`src/rtl/div_result_bcd_conv_pkg.sv`:
```
// ============================================================================
// Module : div_pkg
// Brief  : Shared types and constants for the divider-result BCD converter.
// Rev    : 1.0  initial release
// ============================================================================
`default_nettype none

package div_pkg;

  typedef enum logic [1:0] {
    IDLE  = 2'd0,
    SHIFT = 2'd1,
    DONE  = 2'd2
  } state_t;

  localparam int         BCD_DIGIT_W = 4;
  localparam logic [3:0] BCD_BLANK   = 4'hF;
  localparam logic [3:0] ADJ_THRESH  = 4'd5;
  localparam logic [3:0] ADJ_ADD     = 4'd3;

endpackage : div_pkg

`default_nettype wire

```
`src/rtl/div_result_bcd_conv_if.sv`:
```
// ============================================================================
// Module : div_result_bcd_conv_if
// Brief  : Input/output handshake bundle; DIV_ZERO_FLAG_EN adds dz_in/err_out.
// Rev    : 1.0  initial release
// ============================================================================
`default_nettype none

interface div_result_bcd_conv_if #(
  parameter int QW = 4,
  parameter int RW = 5,
  parameter int QD = 2,
  parameter int RD = 2
);
  logic            in_valid;
  logic            in_ready;
  logic [QW-1:0]   quot;
  logic [RW-1:0]   rem;
  logic            out_valid;
  logic            out_ready;
  logic [4*QD-1:0] quot_bcd;
  logic [4*RD-1:0] rem_bcd;
`ifdef DIV_ZERO_FLAG_EN
  logic            dz_in;
  logic            err_out;
`endif

  modport slave (
    input  in_valid, quot, rem, out_ready,
`ifdef DIV_ZERO_FLAG_EN
    input  dz_in,
    output err_out,
`endif
    output in_ready, out_valid, quot_bcd, rem_bcd
  );

  modport master (
    output in_valid, quot, rem, out_ready,
`ifdef DIV_ZERO_FLAG_EN
    output dz_in,
    input  err_out,
`endif
    input  in_ready, out_valid, quot_bcd, rem_bcd
  );

endinterface : div_result_bcd_conv_if

`default_nettype wire

```
`src/rtl/div_result_bcd_conv_bcd_digit_adj.sv`:
```
// ============================================================================
// Module : bcd_digit_adj
// Brief  : Double-dabble digit correction: add 3 when the digit is 5 or more.
// Rev    : 1.0  initial release
// ============================================================================
`default_nettype none

module bcd_digit_adj
  import div_pkg::*;
(
  input  logic [BCD_DIGIT_W-1:0] i_digit,
  output logic [BCD_DIGIT_W-1:0] o_digit
);

  always_comb begin
    o_digit = i_digit;
    if (i_digit >= ADJ_THRESH) begin
      o_digit = i_digit + ADJ_ADD;
    end
  end

endmodule : bcd_digit_adj

`default_nettype wire

```
`src/rtl/div_result_bcd_conv.sv`:
```
// ============================================================================
// Module : div_result_bcd_conv
// Brief  : Sequential double-dabble converter of quotient/remainder to BCD.
//          Optional macro DIV_ZERO_FLAG_EN adds divide-by-zero blanking.
// Rev    : 1.0  initial release
// ============================================================================
`default_nettype none

module div_result_bcd_conv
  import div_pkg::*;
#(
  parameter int QW = 4,
  parameter int RW = 5,
  parameter int QD = 2,
  parameter int RD = 2
) (
  input  wire logic              clk,
  input  wire logic              rst,
  div_result_bcd_conv_if.slave   bus
);

  localparam int N   = (QW > RW) ? QW : RW;
  localparam int CW  = $clog2(N + 1);
  localparam int QBW = BCD_DIGIT_W * QD;
  localparam int RBW = BCD_DIGIT_W * RD;

  if (10**QD <= (2**QW) - 1) begin : g_chk_qd
    $error("QD too small to hold the largest quotient");
  end
  if (10**RD <= (2**RW) - 1) begin : g_chk_rd
    $error("RD too small to hold the largest remainder");
  end

  state_t         r_state;
  logic [CW-1:0]  r_cnt;
  logic [N-1:0]   r_qbin;
  logic [N-1:0]   r_rbin;
  logic [QBW-1:0] r_qbcd;
  logic [RBW-1:0] r_rbcd;
  logic           r_in_ready;
  logic           r_out_valid;
  logic [QBW-1:0] w_qadj;
  logic [RBW-1:0] w_radj;

  for (genvar gi = 0; gi < QD; gi++) begin : g_qadj
    bcd_digit_adj u_adj (
      .i_digit (r_qbcd[gi*BCD_DIGIT_W +: BCD_DIGIT_W]),
      .o_digit (w_qadj[gi*BCD_DIGIT_W +: BCD_DIGIT_W])
    );
  end

  for (genvar gi = 0; gi < RD; gi++) begin : g_radj
    bcd_digit_adj u_adj (
      .i_digit (r_rbcd[gi*BCD_DIGIT_W +: BCD_DIGIT_W]),
      .o_digit (w_radj[gi*BCD_DIGIT_W +: BCD_DIGIT_W])
    );
  end

`ifdef DIV_ZERO_FLAG_EN
  logic r_err;
  assign bus.err_out = r_err;
`endif

  always_ff @(posedge clk) begin
    if (rst) begin
      r_state     <= IDLE;
      r_cnt       <= '0;
      r_qbin      <= '0;
      r_rbin      <= '0;
      r_qbcd      <= '0;
      r_rbcd      <= '0;
      r_in_ready  <= 1'b1;
      r_out_valid <= 1'b0;
`ifdef DIV_ZERO_FLAG_EN
      r_err       <= 1'b0;
`endif
    end else begin
      case (r_state)
        IDLE: begin
          if (bus.in_valid) begin
            r_qbin     <= N'(bus.quot);
            r_rbin     <= N'(bus.rem);
            r_qbcd     <= '0;
            r_rbcd     <= '0;
            r_cnt      <= CW'(N);
            r_in_ready <= 1'b0;
            r_state    <= SHIFT;
`ifdef DIV_ZERO_FLAG_EN
            // Divide-by-zero bypasses conversion and presents blank digits.
            if (bus.dz_in) begin
              r_qbcd      <= {QD{BCD_BLANK}};
              r_rbcd      <= {RD{BCD_BLANK}};
              r_cnt       <= '0;
              r_err       <= 1'b1;
              r_out_valid <= 1'b1;
              r_state     <= DONE;
            end
`endif
          end
        end

        SHIFT: begin
          // Adjust then shift: the binary MSB enters the BCD LSB.
          r_qbcd <= {w_qadj[QBW-2:0], r_qbin[N-1]};
          r_rbcd <= {w_radj[RBW-2:0], r_rbin[N-1]};
          r_qbin <= r_qbin << 1;
          r_rbin <= r_rbin << 1;
          r_cnt  <= r_cnt - 1'b1;
          if (r_cnt == CW'(1)) begin
            r_out_valid <= 1'b1;
            r_state     <= DONE;
          end
        end

        DONE: begin
          if (bus.out_ready) begin
            r_out_valid <= 1'b0;
            r_in_ready  <= 1'b1;
            r_state     <= IDLE;
`ifdef DIV_ZERO_FLAG_EN
            r_err       <= 1'b0;
`endif
          end
        end

        default: begin
          r_state     <= IDLE;
          r_in_ready  <= 1'b1;
          r_out_valid <= 1'b0;
        end
      endcase
    end
  end

  assign bus.in_ready  = r_in_ready;
  assign bus.out_valid = r_out_valid;
  assign bus.quot_bcd  = r_qbcd;
  assign bus.rem_bcd   = r_rbcd;

endmodule : div_result_bcd_conv

`default_nettype wire

```
`src/flat_wrapper.sv`:
```
// flat-port wrapper written by rule: the top's interface ports become plain ports
module div_result_bcd_conv_flat import div_pkg::*;
#(
  parameter int QW = 4,
  parameter int RW = 5,
  parameter int QD = 2,
  parameter int RD = 2
)
  (clk, rst, bus_in_valid, bus_quot, bus_rem, bus_out_ready, bus_in_ready, bus_out_valid, bus_quot_bcd, bus_rem_bcd);
  div_result_bcd_conv_if #(.QW(QW), .RW(RW), .QD(QD), .RD(RD)) bus_i ();
  input  wire logic clk;
  input  wire logic rst;
  input wire logic [$bits(bus_i.in_valid)-1:0] bus_in_valid;
  input wire logic [$bits(bus_i.quot)-1:0] bus_quot;
  input wire logic [$bits(bus_i.rem)-1:0] bus_rem;
  input wire logic [$bits(bus_i.out_ready)-1:0] bus_out_ready;
  output wire logic [$bits(bus_i.in_ready)-1:0] bus_in_ready;
  output wire logic [$bits(bus_i.out_valid)-1:0] bus_out_valid;
  output wire logic [$bits(bus_i.quot_bcd)-1:0] bus_quot_bcd;
  output wire logic [$bits(bus_i.rem_bcd)-1:0] bus_rem_bcd;
  assign bus_i.in_valid = bus_in_valid;
  assign bus_i.quot = bus_quot;
  assign bus_i.rem = bus_rem;
  assign bus_i.out_ready = bus_out_ready;
  assign bus_in_ready = bus_i.in_ready;
  assign bus_out_valid = bus_i.out_valid;
  assign bus_quot_bcd = bus_i.quot_bcd;
  assign bus_rem_bcd = bus_i.rem_bcd;
  div_result_bcd_conv #(.QW(QW), .RW(RW), .QD(QD), .RD(RD)) u_core (.clk(clk), .rst(rst), .bus(bus_i));
endmodule
```
`config.mk`:
```
export PLATFORM = ihp-sg13g2
export DESIGN_NAME = div_result_bcd_conv_flat
export DESIGN_NICKNAME = d
export VERILOG_FILES = /design/src/rtl/div_result_bcd_conv_pkg.sv /design/src/rtl/div_result_bcd_conv_if.sv /design/src/rtl/div_result_bcd_conv_bcd_digit_adj.sv /design/src/rtl/div_result_bcd_conv.sv /design/src/flat_wrapper.sv
export SDC_FILE = /design/constraint.sdc
export NUM_CORES = 1
export LEC_CHECK = 0
export BUFFER_PORTS_ARGS = -buffer_cell sg13g2_buf_2
export CELL_PAD_IN_SITES_DETAIL_PLACEMENT = 1
export CELL_PAD_IN_SITES_GLOBAL_PLACEMENT = 1
export CORE_UTILIZATION = 40
export DETAILED_ROUTE_END_ITERATION = 10
export GPL_ROUTABILITY_DRIVEN = 0
export GPL_TIMING_DRIVEN = 1
export PLACE_DENSITY_LB_ADDON = 0.05
export SYNTH_ARGS = -nofsm -noshare
export SYNTH_HDL_FRONTEND = slang
export SYNTH_SLANG_ARGS = --single-unit
```
`constraint.sdc`:
```
create_clock -name clk -period 0.95 [get_ports clk]
set_clock_uncertainty 0.15 [all_clocks]
set_input_delay 0.0475 -clock clk [delete_from_list [all_inputs] [get_ports clk]]
set_output_delay 0.0475 -clock clk [all_outputs]
set_load 0.01 [all_outputs]
```
`ihp-sg13g2_excerpts/config.mk`:
```
# Some lines of ihp-sg13g2/config.mk
# A value set with ?= is a default, which the design's own settings replace.
export DONT_USE_CELLS += \
sg13g2_lgcp_1 \
sg13g2_sighold \
sg13g2_slgcp_1 \
sg13g2_dfrbp_2
export MIN_ROUTING_LAYER    ?= Metal2
export MAX_ROUTING_LAYER    ?= Metal5
```
`ihp-sg13g2_excerpts/tech.lef`:
```
# Some lines of ihp-sg13g2/lef/sg13g2_tech.lef
LAYER Metal1
  TYPE ROUTING ;
  DIRECTION HORIZONTAL ;
  PITCH 0.42 ;
  WIDTH 0.16 ;
END Metal1
LAYER Metal2
  TYPE ROUTING ;
  DIRECTION VERTICAL ;
  PITCH 0.48 ;
  WIDTH 0.20 ;
END Metal2
LAYER Metal3
  TYPE ROUTING ;
  DIRECTION HORIZONTAL ;
  PITCH 0.42 ;
  WIDTH 0.20 ;
END Metal3
LAYER Metal4
  TYPE ROUTING ;
  DIRECTION VERTICAL ;
  PITCH 0.48 ;
  WIDTH 0.20 ;
END Metal4
LAYER Metal5
  TYPE ROUTING ;
  DIRECTION HORIZONTAL ;
  PITCH 0.42 ;
  WIDTH 0.20 ;
END Metal5
# Some lines of ihp-sg13g2/lef/sg13g2_stdcell.lef
SITE CoreSite
  CLASS CORE ;
  SIZE 0.48 BY 3.78 ;
END CoreSite
```
`ihp-sg13g2_excerpts/setRC.tcl`:
```
# Some lines of ihp-sg13g2/setRC.tcl
# Resistance in kohm and capacitance in pF, per um of wire. Final timing uses extracted values instead.
set_layer_rc -layer Metal2 -resistance 2.53519E-03 -capacitance 1.69121E-04
set_layer_rc -layer Metal3 -resistance 1.54329E-03 -capacitance 1.82832E-04
set_layer_rc -layer Metal4 -resistance 6.31424E-04 -capacitance 1.66454E-04
set_layer_rc -layer Metal5 -resistance 6.84051E-04 -capacitance 8.57431E-05
set_wire_rc -signal -resistance 2.07259E-03 -capacitance 1.73072E-04
set_wire_rc -clock -resistance 2.48603E-03 -capacitance 1.44812E-04
```
`ihp-sg13g2_excerpts/cells.lib`:
```
/* An excerpt, not the whole library; the values are those that the flow read. It holds, for a
   selection of cell families, the type with the most total area after synthesis (run 1). It also
   covers part of the worst setup path after layout (run 1). Some of that path's arcs have their
   delay table, in full. Where several tables fit an arc's edges, the slowest sets its delay; tables
   that set no delay on this path are left out. The other tables are samples, cut to their first
   index points. Everything else is left out. */
/* ihp-sg13g2/lib/sg13g2_stdcell_typ_1p20V_25C.lib */
library (sg13g2_stdcell_typ_1p20V_25C) {
  delay_model : table_lookup;
  capacitive_load_unit (1,pf);
  leakage_power_unit : "1pW";
  time_unit : "1ns";
  voltage_unit : "1V";
  nom_temperature : 25;
  nom_voltage : 1.2;
  operating_conditions (sg13g2_stdcell_typ_1p20V_25C) {
    process : 1;
    temperature : 25;
    voltage : 1.2;
  }
  lu_table_template (TIMING_DELAY_7x7ds1) {
    variable_1 : input_net_transition;
    variable_2 : total_output_net_capacitance;
  }
  power_lut_template (passive_POWER_7x1ds1) {
    variable_1 : input_transition_time;
  }
  cell (sg13g2_a21oi_1) {
    area : 9.072;
    cell_leakage_power : 114.477;
    pin (Y) {
      direction : "output";
      function : "!((A1*A2)+B1)";
      timing () {
        related_pin : "B1";
        timing_sense : negative_unate;
        timing_type : combinational;
        when : "(A1 * !A2)";
        cell_fall (TIMING_DELAY_7x7ds1) {
          index_1 ("0.0186, 0.0966, 0.174, 0.3294, 0.6408, 1.263, 2.5074");
          index_2 ("0.001, 0.0234, 0.039, 0.0648, 0.108, 0.18, 0.3");
          values ( \
            "0.0222611, 0.0743531, 0.10908, 0.166455, 0.262454, 0.422416, 0.68893", \
            "0.0440485, 0.120523, 0.158282, 0.216673, 0.31273, 0.47274, 0.739557", \
            "0.0556424, 0.155019, 0.199287, 0.263072, 0.361697, 0.521813, 0.78804", \
            "0.0705636, 0.206756, 0.263456, 0.340963, 0.451861, 0.618426, 0.885465", \
            "0.0902977, 0.282609, 0.35997, 0.462048, 0.600134, 0.793414, 1.07854", \
            "0.11463, 0.387467, 0.498386, 0.638619, 0.826027, 1.07259, 1.41312", \
            "0.142128, 0.521548, 0.682962, 0.887897, 1.14802, 1.48885, 1.93339" \
          );
        }
      }
    }
    pin (A1) {
      direction : "input";
      capacitance : 0.00301392;
    }
    pin (A2) {
      direction : "input";
      capacitance : 0.00304949;
    }
    pin (B1) {
      direction : "input";
      capacitance : 0.00287829;
    }
  }
  cell (sg13g2_dfrbpq_1) {
    area : 48.9888;
    cell_leakage_power : 510.516;
    pin (Q) {
      direction : "output";
      function : "IQ";
    }
    pin (CLK) {
      direction : "input";
      capacitance : 0.00276968;
      internal_power () {
        rise_power (passive_POWER_7x1ds1) {
          index_1 ("0.0186, 0.0966");
          values ( \
            "0.0110468, 0.0106605" \
          );
        }
      }
    }
    pin (D) {
      direction : "input";
      capacitance : 0.00141962;
    }
    pin (RESET_B) {
      direction : "input";
      capacitance : 0.00508666;
    }
    ff (IQ,IQN) {
      clear : "RESET_B'";
      clocked_on : "CLK";
      next_state : "D";
    }
  }
  cell (sg13g2_nand2_1) {
    area : 7.2576;
    cell_leakage_power : 81.2456;
    pin (Y) {
      direction : "output";
      function : "!(A*B)";
    }
    pin (A) {
      direction : "input";
      capacitance : 0.00288593;
    }
    pin (B) {
      direction : "input";
      capacitance : 0.00297812;
    }
  }
  cell (sg13g2_nor2_1) {
    area : 7.2576;
    cell_leakage_power : 82.9235;
    pin (Y) {
      direction : "output";
      function : "!(A+B)";
    }
    pin (A) {
      direction : "input";
      capacitance : 0.00304068;
    }
    pin (B) {
      direction : "input";
      capacitance : 0.00291906;
    }
  }
  cell (sg13g2_o21ai_1) {
    area : 9.072;
    cell_leakage_power : 126.64;
    pin (Y) {
      direction : "output";
      function : "!((A1+A2)*B1)";
    }
    pin (A1) {
      direction : "input";
      capacitance : 0.00337155;
    }
    pin (A2) {
      direction : "input";
      capacitance : 0.0033406;
    }
    pin (B1) {
      direction : "input";
      capacitance : 0.00320963;
    }
  }
  cell (sg13g2_or2_2) {
    area : 10.8864;
    pin (X) {
      direction : "output";
      function : "(A+B)";
      timing () {
        related_pin : "B";
        timing_sense : positive_unate;
        timing_type : combinational;
        cell_fall (TIMING_DELAY_7x7ds1) {
          index_1 ("0.0186, 0.0966, 0.174, 0.3294, 0.6408, 1.263, 2.5074");
          index_2 ("0.001, 0.0468, 0.078, 0.1296, 0.216, 0.36, 0.6");
          values ( \
            "0.114227, 0.192783, 0.230313, 0.28951, 0.386192, 0.54599, 0.811806", \
            "0.148559, 0.22736, 0.2652, 0.324328, 0.421035, 0.580968, 0.846809", \
            "0.176515, 0.256731, 0.294816, 0.354135, 0.450781, 0.610824, 0.877017", \
            "0.219867, 0.303475, 0.341551, 0.401037, 0.49833, 0.658425, 0.924494", \
            "0.281916, 0.373075, 0.412187, 0.471538, 0.568074, 0.727133, 0.992667", \
            "0.362226, 0.467193, 0.507956, 0.569765, 0.664745, 0.82299, 1.08894", \
            "0.469712, 0.595083, 0.641605, 0.70499, 0.803048, 0.961606, 1.22599" \
          );
        }
      }
    }
    pin (A) {
      direction : "input";
      capacitance : 0.00245609;
    }
    pin (B) {
      direction : "input";
      capacitance : 0.00228363;
    }
  }
}
```
**Yosys cells after proc, flatten, opt, wreduce, memory -nomap -nowiden**

Cells that the tools add are included.

- Register bits after elaboration: 33
- Input bits: 13
- Output and inout port bits: 18
- Word-level logic and storage cells: 54

- $add $sub $neg: 5
- Magnitude comparators: 4
- Equality and inequality tests: 6
- Muxes and demuxes: 23
- Bitwise logic cells: 2
- Reduce and logical (&&, ||, !) cells: 6

Operators with widths:

| operator | count |
|---|---|
| $pmux 8 s2 | 2 |
| $pmux 5 s2 | 2 |
| $ge 4x3->1 const B | 4 |
| $mux 5 | 2 |
| $mux 3 | 3 |
| $reduce_and 3->1 | 3 |
| $add 4x2->4 const B | 2 |
| $mux 4 | 2 |
| $mux 8 | 1 |
| $add 3x2->3 const B | 2 |
| $mux 2 | 3 |
| $pmux 1 s3 | 2 |
| $pmux 2 s3 | 1 |
| $pmux 3 s2 | 1 |
| $mux 1 | 4 |
| $ne 2x2->1 const B | 2 |
| $eq 3x1->1 const B | 1 |
| $sub 3x1->3 const B | 1 |
| $eq 2x1->1 const B | 1 |
| $eq 2x2->1 const B | 1 |
| $logic_not 2->1 | 1 |
| $ne 2x1->1 const B | 1 |
| $not 1->1 | 2 |
| $reduce_and 2->1 | 1 |
| $reduce_bool 2->1 | 1 |

**Depth between registers and ports, before layout**

Gate-level depths: netlist (run 1).

- Depth in word-level cells: 3
- Gate-level depth with buffers: 5
- Gate-level depth less buffers: 4

**Cells and area by module**

Synthesis (run 1) repeated with hierarchy kept, for this count alone.

- Cell total of the unflattened synthesis: 222
- Area total of the unflattened synthesis: 3,576.0 µm²

Modules (own cells, without submodules):

| module | instances | cells each | area each (µm²) | sequential area each (µm²) |
|---|---|---|---|---|
| div_result_bcd_conv | 1 | 170 | 3,002.8 | 1,616.6 |
| bcd_digit_adj | 4 | 13 | 143.3 | 0.0 |

**Worst setup path after synthesis (run 1)**

No wires, ideal clock.

- Path kind: register to register
- Start: reg u_core.r_state[0]
- End: reg u_core.r_qbcd[7] (netlist: u_core.bus.quot_bcd[7])
- Setup time: 0.128 ns
- Arrival: 0.702 ns
- Data required time: 0.672 ns
- Setup slack: -0.029 ns
- Stages on the path, launching flop included: 6
- Path buffers: 1
- Period minus slack after synthesis: 0.979 ns
- Cell sequence: dfrbpq_1 -> or2_2 -> a21oi_2 -> buf_8 -> o21ai_1 -> o21ai_1

- Word-level cells in the longest chain between the ends: 3
- Elaborated cells on any way between the ends: 6
- Those cells by class: 2 x eq/ne; 1 x mux; 3 x reduce/logical

Ends and longest elaborated chain:

| what | RTL line | text |
|---|---|---|
| start, declared | div_result_bcd_conv.sv:34 | `state_t r_state;` |
| start signal, assigned | div_result_bcd_conv.sv:66 | `r_state <= IDLE;` |
| start signal, assigned | div_result_bcd_conv.sv:87 | `r_state <= SHIFT;` |
| start signal, assigned | div_result_bcd_conv.sv:111 | `r_state <= DONE;` |
| $eq 2x1->1 or $logic_not 2->1 (tied branches) | div_result_bcd_conv.sv:78 | `case (r_state)` |
| $reduce_bool 2->1 (no line) or $ne 2x2->1 (tied branches) | -- |  |
| $reduce_and 2->1 (no line) | -- |  |
| end signal, assigned | div_result_bcd_conv.sv:104 | `r_qbcd <= {w_qadj[QBW-2:0], r_qbin[N-1]};` |
| end, declared | div_result_bcd_conv.sv:38 | `logic [QBW-1:0] r_qbcd;` |

Several ways; a longest one is shown, not always the timed one.
A chain may end at the register's enable or synchronous reset.

**Worst setup path after layout (run 1)**

- Start: reg u_core.r_state[0]
- End: reg u_core.r_qbin[3]

- Word-level cells in the longest chain between the ends: 3
- Elaborated cells on any way between the ends: 6
- Those cells by class: 2 x eq/ne; 1 x mux; 3 x reduce/logical

Ends and longest elaborated chain:

| what | RTL line | text |
|---|---|---|
| $eq 2x1->1 or $logic_not 2->1 (tied branches) | div_result_bcd_conv.sv:78 |  |
| $reduce_bool 2->1 (no line) or $ne 2x2->1 (tied branches) | -- |  |
| $reduce_and 2->1 (no line) | -- |  |
| end signal, assigned | div_result_bcd_conv.sv:81 | `r_qbin <= N'(bus.quot);` |
| end signal, assigned | div_result_bcd_conv.sv:106 | `r_qbin <= r_qbin << 1;` |
| end, declared | div_result_bcd_conv.sv:36 | `logic [N-1:0] r_qbin;` |

Several ways; a longest one is shown, not always the timed one.

**The excerpt's cells in the synthesized netlist (run 1)**

Instances and area:

| library cell | count | area of all instances (µm²) |
|---|---|---|
| dfrbpq_1 | 33 | 1,616.6 |
| o21ai_1 | 21 | 190.5 |
| a21oi_1 | 20 | 181.4 |
| nand2_1 | 22 | 159.7 |
| nor2_1 | 18 | 130.6 |
| or2_2 | 1 | 10.9 |
| other types (24) | 73 | 758.1 |
| all cells | 188 | 3,047.9 |

**Slew, load and delay along the final worst setup path (run 1)**

Loads are pin plus wire capacitance. Wire resistance can move a delay away from a plain table lookup.

- Path kind: register to register
- Clock arrival at the launching flip-flop: 0.2274 ns

Arc by arc:

| library cell | timing arc | edges | wire delay to the input (ns) | slew at the input (ns) | fanout | output load (pF) | cell delay (ns) |
|---|---|---|---|---|---|---|---|
| dfrbpq_2 | CLK->Q | rise->fall | 0.0000 | 0.0420 | 4 | 0.0177 | 0.2007 |
| or2_2 | B->X | fall->fall | 0.0001 | 0.0398 | 3 | 0.0209 | 0.1576 |
| nand2_2 | B->Y | fall->rise | 0.0002 | 0.0582 | 5 | 0.0371 | 0.0958 |
| buf_2 | A->X | rise->rise | 0.0009 | 0.0916 | 4 | 0.0188 | 0.1187 |
| a21oi_1 | B1->Y | rise->fall | 0.0002 | 0.0502 | 1 | 0.0040 | 0.0392 |
| a221oi_1 | B1->Y | fall->rise | 0.0000 | 0.0469 | 1 | 0.0049 | 0.1399 |

- Arrival: 0.9808 ns
- Data required time: 0.8821 ns
- Setup slack: -0.0987 ns

==> results by group, run 1 <==
Detailed routing
  – Metal4 wire length: 158 um
  – Post-DRT Antenna Nets: 0
  – DRC viols: 0
  – Detailed-route via count: 1715
  – Metal3 wire length: 2590 um
  – Post-Route WL: 7310 um
  – DRT Pass-1 Iters: 4
  – Starting DRC count in detailed routing: 87
  – Wl on Metal2: 4570 um
  – Vias per cell: 5.51
  – Routed length per instance: 23.5 um

Floorplan
  – Total core area: 0.00722 mm2
  – Die width: 122 um
  – Die ar.: 0.0150 mm2
  – Die height: 122 um
  – Site Rows: 22
  – Initial Utilization: 42.2%
  – Top Ports: 31
  – Tapcells: 0

Clocking
  – CTS clk-pin slew, worst paths: 0.04 ns
  – Total CTS buffers: 9
  – Clock buffer depth: 2
  – Worst skew pair latency: 0.23 ns
  – Clk root buf: buf_4
  – CTS tree: done
  – H-tree depth: 3
  – Clock Sinks: 33

Global routing
  – Grt Metal4 use: 0%
  – Largest net degree at the start of global routing: 9
  – Busiest grt layer: Metal2
  – Global-route wire length before repair: 11100 um
  – Total track usage: 6.77%
  – Number of global-route vias before repair: 1763
  – Initial antenna violation count: 0
  – Metal3 Track Usage GR: 8.94%
  – Metal2 usage: 19.4%
  – Total congestion overflow: 0

Status
  – Failing checks: setup timing
  – Status: complete, but fails checks

Critical path
  – Crit path required time: 0.88 ns
  – CP arrival: 0.98 ns
  – Crit Path Max Fanout: 5
  – CP startpoint kind: register
  – Crit Path Class: reg2reg
  – Worst r2r src: u_core.r_state[0]
  – R2r setup slk: -0.1 ns
  – Worst Setup SP: u_core.r_state[0]
  – Worst R2R Path Depth: 5
  – Critical path endpoint category: register
  – Worst r2r dst: u_core.r_qbin[3]
  – Worst Setup EP: u_core.r_qbin[3]

STA
  – Min Tclk post-route: 1.05 ns
  – Final Hold Violating Endpoints: 0
  – Tcrit/Tclk final: 110%
  – Setup_tns: -1.58 ns
  – Final setup viols: 31
  – Slew margin rel.: 91.3%
  – Hold Slack: 0.0165 ns
  – Slew Limit Fails: 0
  – RSZ-0062 raised after global routing: yes
  – Worst Tran Pin Value: 0.219 ns
  – Worst Slack Setup Final: -0.0987 ns
  – Max-fanout violation count: 0
  – Max frequency: 954 MHz

Synthesis
  – Simple-gate share of the synthesized area: 20.2%
  – Netlist Area Pre-Place: 0.00305 mm2
  – XOR/XNOR Fraction of Synth Area: 0.952%
  – Main combinational cell family by area after synthesis: simple AND/OR/NAND/NOR gates
  – Seq/Total Area, Yosys: 53.0%
  – Synthesized netlist cell count: 188
  – Compound-Gate Fraction of Synth Area: 19.8%
  – Synth cell types: 30
  – Mux contribution to synthesized area: 0%
  – FF+latch count, synth: 33
  – Synth Area per Inst: 16.2 um2
  – Synth Warn #: 1

Final layout
  – Post-Layout Cell Count: 311
  – Layout overhead on the synthesized area: 46.0%
  – Share of cells above drive strength 1: 30.2%
  – Fin area: 0.00445 mm2
  – Nets: 319
  – # diodes: 0
  – Filler cell count: 494

Min path
  – Tightest Hold Check Type: in2reg

Power and ir drop
  – Clock network power share: 23.6%
  – Net Sw Frac: 19.1%
  – Pwr per Cell Area: 703 mW/mm2
  – Switching Power: 598 uW
  – Worst VDD drop: 6.90 mV
  – Flop pwr share: 63.6%
  – Logic pwr share: 12.8%
  – Leak pwr: 169 nW
  – P_int: 2.53 mW

Flow run
  – Max Cap Violations: 0

Place
  – PortBufs: 30
  – DP Cell Count: 275
  – Placed cell area: 0.00374 mm2
  – DP Wirelength: 4950 um
metal layers:
| metal | up-vias | share of wire [%] |
|---|---|---|
| Metal5 | - | 0 |
| Metal4 | 0 | 2.2 |
| Metal3 | 25 | 35 |
| Metal2 | 797 | 62 |
| Metal1 | 893 | - |
synth_stat cells:
cell      count  area, um2
a21o_1        1       12.7
a21oi_1      20        181
a21oi_2       1       14.5
a221oi_1      8        116
a22oi_1       8       86.8
and2_1        3       27.2
buf_1         2       14.5
buf_2         2       18.1
buf_4         1       14.5
buf_8         2       47.2
dfrbpq_1     33       1620
inv_1        15       81.6
nand2_1      22        160
nand2_2       2       21.8
nand2b_1      2       18.1
nand2b_2      1       14.5
nand3_1       3       27.2
nand3b_1      2       25.4
nor2_1       18        131
nor2_2        1       10.9
nor2b_1       2       18.1
nor2b_2       1       12.7
nor3_1        3       27.2
nor4_1        5       54.4
nor4_2        1       21.8
o21ai_1      21        191
or2_1         4       36.3
or2_2         1       10.9
tiehi         1       7.26
xor2_1        2       29.0
cells by family after synthesis:
kind of cell / Yosys count
buffers and inverters: 22
xor gates and xnor gates: 2
DFF: 33
other: 1
and+or+nand+nor: 71
AOI/OAI and AO/OA: 59
power groups by stage:
stage	Sequential, mW	Clock (mW)	Combinational [mW]
finish	1.99	0.737	0.401
CTS	1.99	0.745	0.341
global route	1.99	0.816	0.439
detailed placement	2.00	0	0.263
global placement	2.00	0	0.253
floorplan	2.00	0	0.160
cell usage in the layout, fill, tap and decap left out, drive strengths merged:
| cell type | synthesis | routed |
|---|---|---|
| buf | 7 | 78 |
| tiehi | 1 | 33 |
| dfrbpq | 33 | 33 |
| nand2 | 24 | 24 |
| inv | 15 | 22 |
| o21ai | 21 | 21 |
| a21oi | 21 | 21 |
| nor2 | 19 | 19 |
| dlygate4sd3 | 0 | 13 |
| a22oi | 8 | 8 |
| a221oi | 8 | 8 |
| nor4 | 6 | 6 |
| or2 | 5 | 5 |
| nand3 | 3 | 3 |
| nor2b | 3 | 3 |
| and2 | 3 | 3 |
| nor3 | 3 | 3 |
| nand2b | 3 | 3 |
| xor2 | 2 | 2 |
| nand3b | 2 | 2 |
| a21o | 1 | 1 |
through the flow:
step / utilization, % / power, mW / setup WS (ns)
floorplan: - / 2.16 / 0.00727
global placement: 51.7 / 2.25 / -0.0374
detailed placement: 51.7 / 2.27 / -0.0982
CTS: 59.3 / 3.07 / -0.0768
global route: 61.6 / 3.25 / -0.158
finish: 61.6 / 3.13 / -0.0987
worst min-delay path by stage:
stage	slack, ns	depth (start not counted)	from	endpoint
2_1_floorplan	0.01	2	bus_quot[1]	u_core.r_qbin[1]
3_3_place_gp	0.08	3	bus_rem[4]	u_core.r_rbin[4]
3_5_place_dp	0.08	3	bus_rem[2]	u_core.r_rbin[2]
4_1_cts	0.01	4	rst	u_core.bus.rem_bcd[3]
5_1_grt	0.02	3	rst	u_core.r_rbin[2]
6_report	0.02	4	rst	u_core.bus.rem_bcd[3]
state kept, by name, indices dropped and copies added, names as in the netlist:
register and cells:
u_core.bus.in_ready 1, u_core.bus.out_valid 1, u_core.r_qbin 5, u_core.bus.quot_bcd 8, u_core.bus.rem_bcd 8, u_core.r_state 2
u_core.r_rbin 5, u_core.r_cnt 3
worst max-delay path, stage by stage (launching register included):
cell and delay, ns:
dfrbpq_2 0.20, or2_2 0.16, nand2_2 0.10, buf_2 0.12
a21oi_1 0.04, a221oi_1 0.14
layout make-up:
class / count / area (um2) / share of cell area, %
Sequential cell: 33 / 1620 / 36.4
Multi-Input combinational cell: 132 / 1380 / 31.0
Timing Repair Buffer: 82 / 945 / 21.2
Tie cell: 33 / 240 / 5.38
Clock buffer: 9 / 131 / 2.94
Inverter: 15 / 94.3 / 2.12
Clock inverter: 7 / 38.1 / 0.856
timing repair:
action                     CTS  global route
pin swaps                   11             6
resized for setup           23            22
hold buffers                13             0
setup endpoints to repair   28            32
setup buffers                3             5
hold endpoints to repair    14             0
No activity file was read; power rests on OpenSTA's default activity.
==> run 2, diff against run 1 <==
- ABC_AREA: unset -> 1
- BUFFER_PORTS_ARGS: -buffer_cell sg13g2_buf_2 -> unset
- CORE_UTILIZATION: 40 -> 43
- DONT_BUFFER_PORTS: unset -> 1
==> run 2 against run 1 <==
Effect of this change:
- the run ends with hold timing, setup timing unresolved
- critical path depth increased by 2
- utilization rose by 0.94 points
- sequential share of layout area grew 0.22 points
- largest power group unchanged
==> results by group, run 2 <==
Critical path
  – CP startpoint kind: register
  – Critical path endpoint category: register
  – Critical path's largest stage delay: 0.20 ns (about the same)
  – Worst r2r dst: u_core.bus.rem_bcd[2]
  – CP arrival: 0.97 ns (about the same)
  – Cells along the critical path: inv_4, nor2_2, buf_2, buf_8, buf_1, nand2_2, a21oi_2
  – Worst Setup SP: u_core.r_state[0]
  – Worst R2R Path Depth: 7 (+2)
  – Crit Path Class: reg2reg
  – R2r setup slk: -0.07 ns (+0.02 ns)
  – Slowest cell on the critical path: dfrbpq_2
  – Worst r2r src: u_core.r_state[0]
  – Crit Path Max Fanout: 8 (+3)
  – Crit path required time: 0.90 ns (+0.02 ns)

Power and ir drop
  – Leak pwr: 162 nW (-4.2%)
  – Pwr per Cell Area: 708 mW/mm2 (+0.82%)
  – Final Total Pwr: 3.15 mW (+0.66%)
  – Worst VDD drop: 6.62 mV (-4.0%)

STA
  – Slew Limit Fails: 0 (unchanged)
  – Tcrit/Tclk final: 108% (-2.6 points)
  – RSZ-0062 raised after global routing: yes
  – Final Hold Violating Endpoints: 24 (+24)
  – Max frequency: 977 MHz (+2.4%)
  – Final setup viols: 22 (-29%)
  – Worst Tran Pin Value: 0.202 ns (-0.0173 ns)
  – Slew margin rel.: 92.0% (+0.69 points)
  – Min Tclk post-route: 1.02 ns (-0.0248 ns)
  – Hold Slack: -0.276 ns (-0.292 ns)
  – Max-fanout violation count: 0 (unchanged)
  – Worst Slack Setup Final: -0.0739 ns (+0.0248 ns)

Floorplan
  – Total core area: 0.00711 mm2 (-1.7%)
  – Site Rows: 22 (unchanged)
  – Die width: 121 um (-1.2%)
  – Die height: 121 um (-1.2%)
  – Top Ports: 31 (unchanged)
  – Die ar.: 0.0146 mm2 (-2.4%)
  – Initial Utilization: 44.6% (+2.4 points)
  – Tapcells: 0 (unchanged)

Min path
  – Hold Path Sink: u_core.r_cnt[0]
  – Tightest Hold Check Type: in2reg
  – WHS Path Cells: 1 (-3)
  – Hold Startpoint: rst

Clocking
  – Total CTS buffers: 9 (unchanged)
  – Clock buffer depth: 2 (unchanged)
  – Clk root buf: buf_4
  – CTS tree: done
  – Worst skew pair latency: 0.22 ns (about the same)
  – Cts hold-fix bufs: 10 (-3)
  – CTS clk-pin slew, worst paths: 0.04 ns (about the same)
  – H-tree depth: 3 (unchanged)
  – Clock Sinks: 33 (unchanged)

Final layout
  – Layout overhead on the synthesized area: 40.3%
  – Nets: 317 (-0.63%)
  – Util after Layout: 62.5% (+0.94 points)
  – Commonest non-fill, non-tap cells in the layout: buf_1 (34), tiehi (33), nand2_1 (27), dfrbpq_1 (27), a21oi_1 (23)
  – Fin area: 0.00444 mm2 (-0.16%)
  – Share of cells above drive strength 1: 29.4% (-0.78 points)
  – # diodes: 0 (unchanged)
  – Most common cell after layout, fill and taps aside: buf_1

Synthesis
  – Post-synth top area share: 51.1% (-2.0 points)
  – Synth Warn #: 1 (unchanged)
  – Netlist Area Pre-Place: 0.00317 mm2 (+3.9%)
  – Synth cell types: 24 (-20%)
  – Most frequent cell after synthesis: nand2_1
  – List of most frequent post-synthesis cells: nand2_1 (40), a21oi_1 (39), dfrbpq_1 (33)
  – Cell taking the most area after synthesis: dfrbpq_1
  – Area contributors post-synth: dfrbpq_1 (51%), a21oi_1 (11%), nand2_1 (9.2%)
  – Synth Area per Inst: 15.2 um2 (-6.1%)
  – Synthesized netlist cell count: 208 (+11%)
  – Seq/Total Area, Yosys: 51.1% (-2.0 points)
  – FF+latch count, synth: 33 (unchanged)
  – Most used DFF post-synth: dfrbpq_1

Place
  – PortBufs: 0 (-100%)
  – Placed cell area: 0.00366 mm2 (-2.0%)
  – DP Wirelength: 5010 um (+1.3%)

Global routing
  – Number of global-route vias before repair: 1759 (-0.23%)
  – Largest net degree at the start of global routing: 26 (+17)
  – Initial antenna violation count: 0 (unchanged)
  – Total track usage: 6.68% (-0.087 points)
  – Total congestion overflow: 0 (unchanged)
  – Global-route wire length before repair: 10700 um (-3.6%)

Status
  – Failing checks: hold timing, setup timing
  – Status: complete, but fails checks

Detailed routing
  – Post-Route WL: 7030 um (-3.9%)
  – Wl on Metal2: 4240 um (-7.2%)
  – Post-DRT Antenna Nets: 0 (unchanged)
  – DRT Pass-1 Iters: 4 (unchanged)
  – Max Used Layer: Metal4
  – Detailed-route via count: 1672 (-2.5%)
  – Metal4 wire length: 96 um (-39%)
  – DRC viols: 0 (unchanged)
  – Vias per cell: 5.41 (-1.9%)
  – Routed length per instance: 22.7 um (-3.3%)
  – Starting DRC count in detailed routing: 56 (-36%)
  – Metal3 wire length: 2690 um (+4.0%)

Flow run
  – Max Cap Violations: 0 (unchanged)
-- run 2: changes by cell type in the layout (fill, tap and decap cells not counted), sizes merged, moves of 9 or more --
cell	before	now
o21ai	21	11
nor2	19	10
nand2	24	46
nand3	3	13
a21oi	21	40
buf	78	61
-- run 2: cell type report --
type	count	area (um2)
flip-flops and latches	33	1630
inverters	20	138
tie cells	33	240
multi-input cells	145	1460
fillers	481	2660
clock inverters	7	38.1
repair buffers	62	806
clock buffers	9	131
-- run 2: timing repair --
| item | in CTS | in global routing |
|---|---|---|
| setup buffers | 3 | 6 |
| endpoints found under the setup margin | 29 | 32 |
| hold endpoints to repair | 31 | 24 |
| pin swaps | 13 | 17 |
| gates resized for setup | 24 | 47 |
-- run 2: layer usage --
metal	GRT usage, %	vias to the layer above
Metal4	0.229	0
Metal1	-	883
Metal2	18.0	764
Metal5	0	-
Metal3	9.52	25
-- run 2: worst max path at each step --
stage	end	cells past startpoint	slack, ns
global placement	u_core.bus.quot_bcd[3]	5	-0.003
detailed placement	u_core.r_qbin[3]	7	-0.06
global route	u_core.bus.out_valid	5	-0.16
finish	u_core.bus.rem_bcd[2]	7	-0.07
floorplan	u_core.bus.quot_bcd[2]	9	0.04
CTS	u_core.bus.rem_bcd[3]	6	-0.06
-- run 2: power breakdown --
part	switching [mW]	total, mW	internal, mW
clock network	0.348	0.717	0.369
logic	0.207	0.440	0.233
registers	0.0307	1.99	1.96
-- run 2: cell families after synthesis --
| family | share of synthesized area (%) |
|---|---|
| and+or+nand+nor | 22.4 |
| AOI/OAI and AO/OA | 18.1 |
| DFF | 51.1 |
| buffers and inverters | 7.79 |
| xor gates and xnor gates | 0.458 |
| other | 0.229 |
-- run 2: worst max-delay path, delay by kind of cell, from the launching register on --
family                 cells  cell delay [ns]
AO/OA/AOI/OAI              1             0.06
AND/OR/NAND/NOR            2             0.16
buffers and inverters      4             0.33
flip-flops                 1             0.20
-- run 2: per-stage QoR --
stage	instances	hold WS (ns)	setup TNS [ns]	setup WS, ns
3_5_place_dp	274	-0.0363	-0.489	-0.0584
3_3_place_gp	274	-0.0398	-0.00470	-0.00301
5_1_grt	309	-0.287	-2.47	-0.158
6_report	309	-0.276	-0.725	-0.0739
2_1_floorplan	240	0.0341	0	0.0401
4_1_cts	303	-0.275	-0.665	-0.0611
==> run 3, diff against run 2 <==
- CORE_UTILIZATION: 43 -> 52
- clock period: 0.95 -> 1.3 ns (I/O delays scaled with it)
==> run 3 against run 2 <==
Effect of this change:
- the run now ends clean
- critical path depth unchanged
- sequential share of layout area increased by 5.6 points
- clock power decreased by 26%
- worst hold slack improved by 0.45 ns
- die area is 12% lower
- combinational power is 55% lower
- cell count shrank 9.7%
- sequential cell count is the same
==> results by group, run 3 (synthesis gave the netlist of run 2 again) <==
Critical path
  – Crit Path Class: in2reg
  – Critical path endpoint category: register
  – CP arrival: 1.15 ns (+0.18 ns)
  – CP top delay family: buffers and inverters
  – Cells along the critical path: dlygate4sd3_1, inv_2, a21oi_2, buf_1, buf_1, o21ai_1, a21oi_1
  – Worst Setup SP: bus_in_valid
  – Critical path's largest stage delay: 0.38 ns (+0.18 ns)
  – CP startpoint kind: primary input
  – Most used cell, CP: buf_1
  – Slowest cell on the critical path: dlygate4sd3_1
  – CP Buf/Inv Count: 4 (unchanged)
  – Crit Path Max Fanout: 8 (unchanged)
  – Crit path required time: 1.24 ns (+0.34 ns)
  – Worst r2r src: u_core.r_state[1]

Power and ir drop
  – Final Total Pwr: 2.18 mW (-31%)
  – Net Sw Frac: 18.4% (-0.19 points)
  – P_int: 1.78 mW (-31%)
  – Flop pwr share: 66.7% (+3.5 points)
  – Logic pwr share: 9.1% (-4.9 points)
  – Switching Power: 402 uW (-31%)
  – Pwr per Cell Area: 569 mW/mm2 (-20%)
  – Worst VDD drop: 5.90 mV (-11%)
  – Leak pwr: 115 nW (-29%)
  – Clock network power share: 24.3% (+1.5 points)

STA
  – Final Hold Violating Endpoints: 0 (-100%)
  – RSZ-0062 raised after global routing: no
  – Slew margin rel.: 92.2% (+0.27 points)
  – Worst Tran Pin Value: 0.195 ns (-0.00678 ns)
  – Min Tclk post-route: 1.21 ns
  – Setup_tns: 0 ns (+0.725 ns)
  – Max-fanout violation count: 0 (unchanged)
  – Final setup viols: 0 (-100%)
  – Max frequency: 826 MHz
  – Tcrit/Tclk final: 93.2%
  – Slew Limit Fails: 0 (unchanged)

Final layout
  – Filler cell count: 406 (-16%)
  – # diodes: 0 (unchanged)
  – Layout overhead on the synthesized area: 20.9%
  – Most common cell after layout, fill and taps aside: nand2_1
  – Share of cells above drive strength 1: 8.96% (-20 points)
  – Commonest non-fill, non-tap cells in the layout: nand2_1 (40), a21oi_1 (39), dfrbpq_1 (33), tiehi (33), inv_1 (22)
  – Post-Layout Cell Count: 279 (-9.7%)
  – Fin area: 0.00383 mm2 (-14%)
  – Nets: 287 (-9.5%)

Clocking
  – H-tree depth: 3 (unchanged)
  – Clock Sinks: 33 (unchanged)
  – Total CTS buffers: 9 (unchanged)
  – Clock buffer depth: 2 (unchanged)
  – CTS clk-pin slew, worst paths: 0.04 ns (about the same)
  – Clk root buf: buf_4
  – Post_cts resized: 0 (-100%)
  – Worst skew pair latency: 0.22 ns (about the same)
  – CTS tree: done

Place
  – Placed cell area: 0.00337 mm2 (-7.9%)
  – DP Cell Count: 242 (-12%)
  – PortBufs: 0 (unchanged)
  – DP Wirelength: 4660 um (-6.9%)

Status
  – Status: completed

Detailed routing
  – Routed length per instance: 24.0 um (+5.4%)
  – Post-Route WL: 6690 um (-4.8%)
  – Vias per cell: 5.66 (+4.5%)
  – Post-DRT Antenna Nets: 0 (unchanged)
  – DRC viols: 0 (unchanged)
  – DRT Pass-1 Iters: 4 (unchanged)
  – Starting DRC count in detailed routing: 96 (+71%)
  – Detailed-route via count: 1578 (-5.6%)

Floorplan
  – Die ar.: 0.0128 mm2 (-12%)
  – Initial Utilization: 53.9% (+9.3 points)
  – Die width: 113 um (-6.4%)
  – Top Ports: 31 (unchanged)
  – Die height: 113 um (-6.4%)
  – Tapcells: 0 (unchanged)
  – Site Rows: 20 (-9.1%)
  – Total core area: 0.00588 mm2 (-17%)

Global routing
  – Largest net degree at the start of global routing: 24 (-7.7%)
  – Initial antenna violation count: 0 (unchanged)
  – Total track usage: 7.76% (+1.1 points)
  – Number of global-route vias before repair: 1659 (-5.7%)
  – Total congestion overflow: 0 (unchanged)
  – Global-route wire length before repair: 10900 um (+2.2%)

Min path
  – Tightest Hold Check Type: reg2reg
  – Hold Startpoint: u_core.r_qbin[4]

Flow run
  – Max Cap Violations: 0 (unchanged)
==> run 3: cell count changes in the layout (fill, tap and decap cells not counted), sizes merged <==
cell / previous run / this run
buf: 61 / 26
dlygate4sd3: 10 / 15
==> run 3: routing by layer <==
metal   share of wire [%]  GRT usage [%]  wire [um]
Metal2                 60           21.3       4000
Metal5                  0              0          0
Metal4                1.5              0        100
Metal3                 39           11.0       2590
==> run 3: final timing paths <==
| path | to | depth (start not counted) | slack (ns) |
|---|---|---|---|
| hold reg to reg | u_core.r_qbin[4] | 2 | 0.18 |
| setup reg to reg | u_core.bus.in_ready | 4 | 0.09 |
| setup / recovery | u_core.r_qbin[2] | 7 | 0.09 |
| hold / removal | u_core.r_qbin[4] | 2 | 0.18 |
==> run 3: per-stage QoR <==
stage	setup slack (ns)	util [%]	hold slack, ns
after floorplan	0.390	-	0.0516
after global placement	0.243	57.3	-0.0222
after detailed placement	0.164	57.3	-0.0206
after CTS	0.0422	64.4	0.178
after global routing	0.0153	65.1	0.195
final	0.0888	65.1	0.175
==> run 3: worst min-delay path: cells and delay by family (launching register included) <==
family           cells  cell delay (ns)
AO/OA/AOI/OAI        1             0.07
flip-flops           1             0.18
AND/OR/NAND/NOR      1             0.04
==> run 3: cell type report <==
class                      count  area (um2)  share of cell area, %
clock buffer                   9         131                   3.41
clock inverter                 7        38.1                  0.995
inverter                      20         122                   3.18
multi-input combinational    145        1300                   33.8
sequential                    33        1620                   42.2
tie                           33         240                   6.26
timing repair buffer          32         386                   10.1
==> run 3: repair_timing <==
action / CTS / global route
hold buffers: 15 / 0
setup endpoints to repair: 0 / 1
setup buffers: 0 / 2
endpoints found under the hold margin: 31 / 0
==> run 3: power groups by stage <==
stage	clock network, mW	registers (mW)	logic, mW
global placement	0	1.47	0.142
floorplan	0	1.46	0.134
detailed placement	0	1.47	0.153
CTS	0.544	1.45	0.188
global route	0.589	1.46	0.223
finish	0.529	1.45	0.197
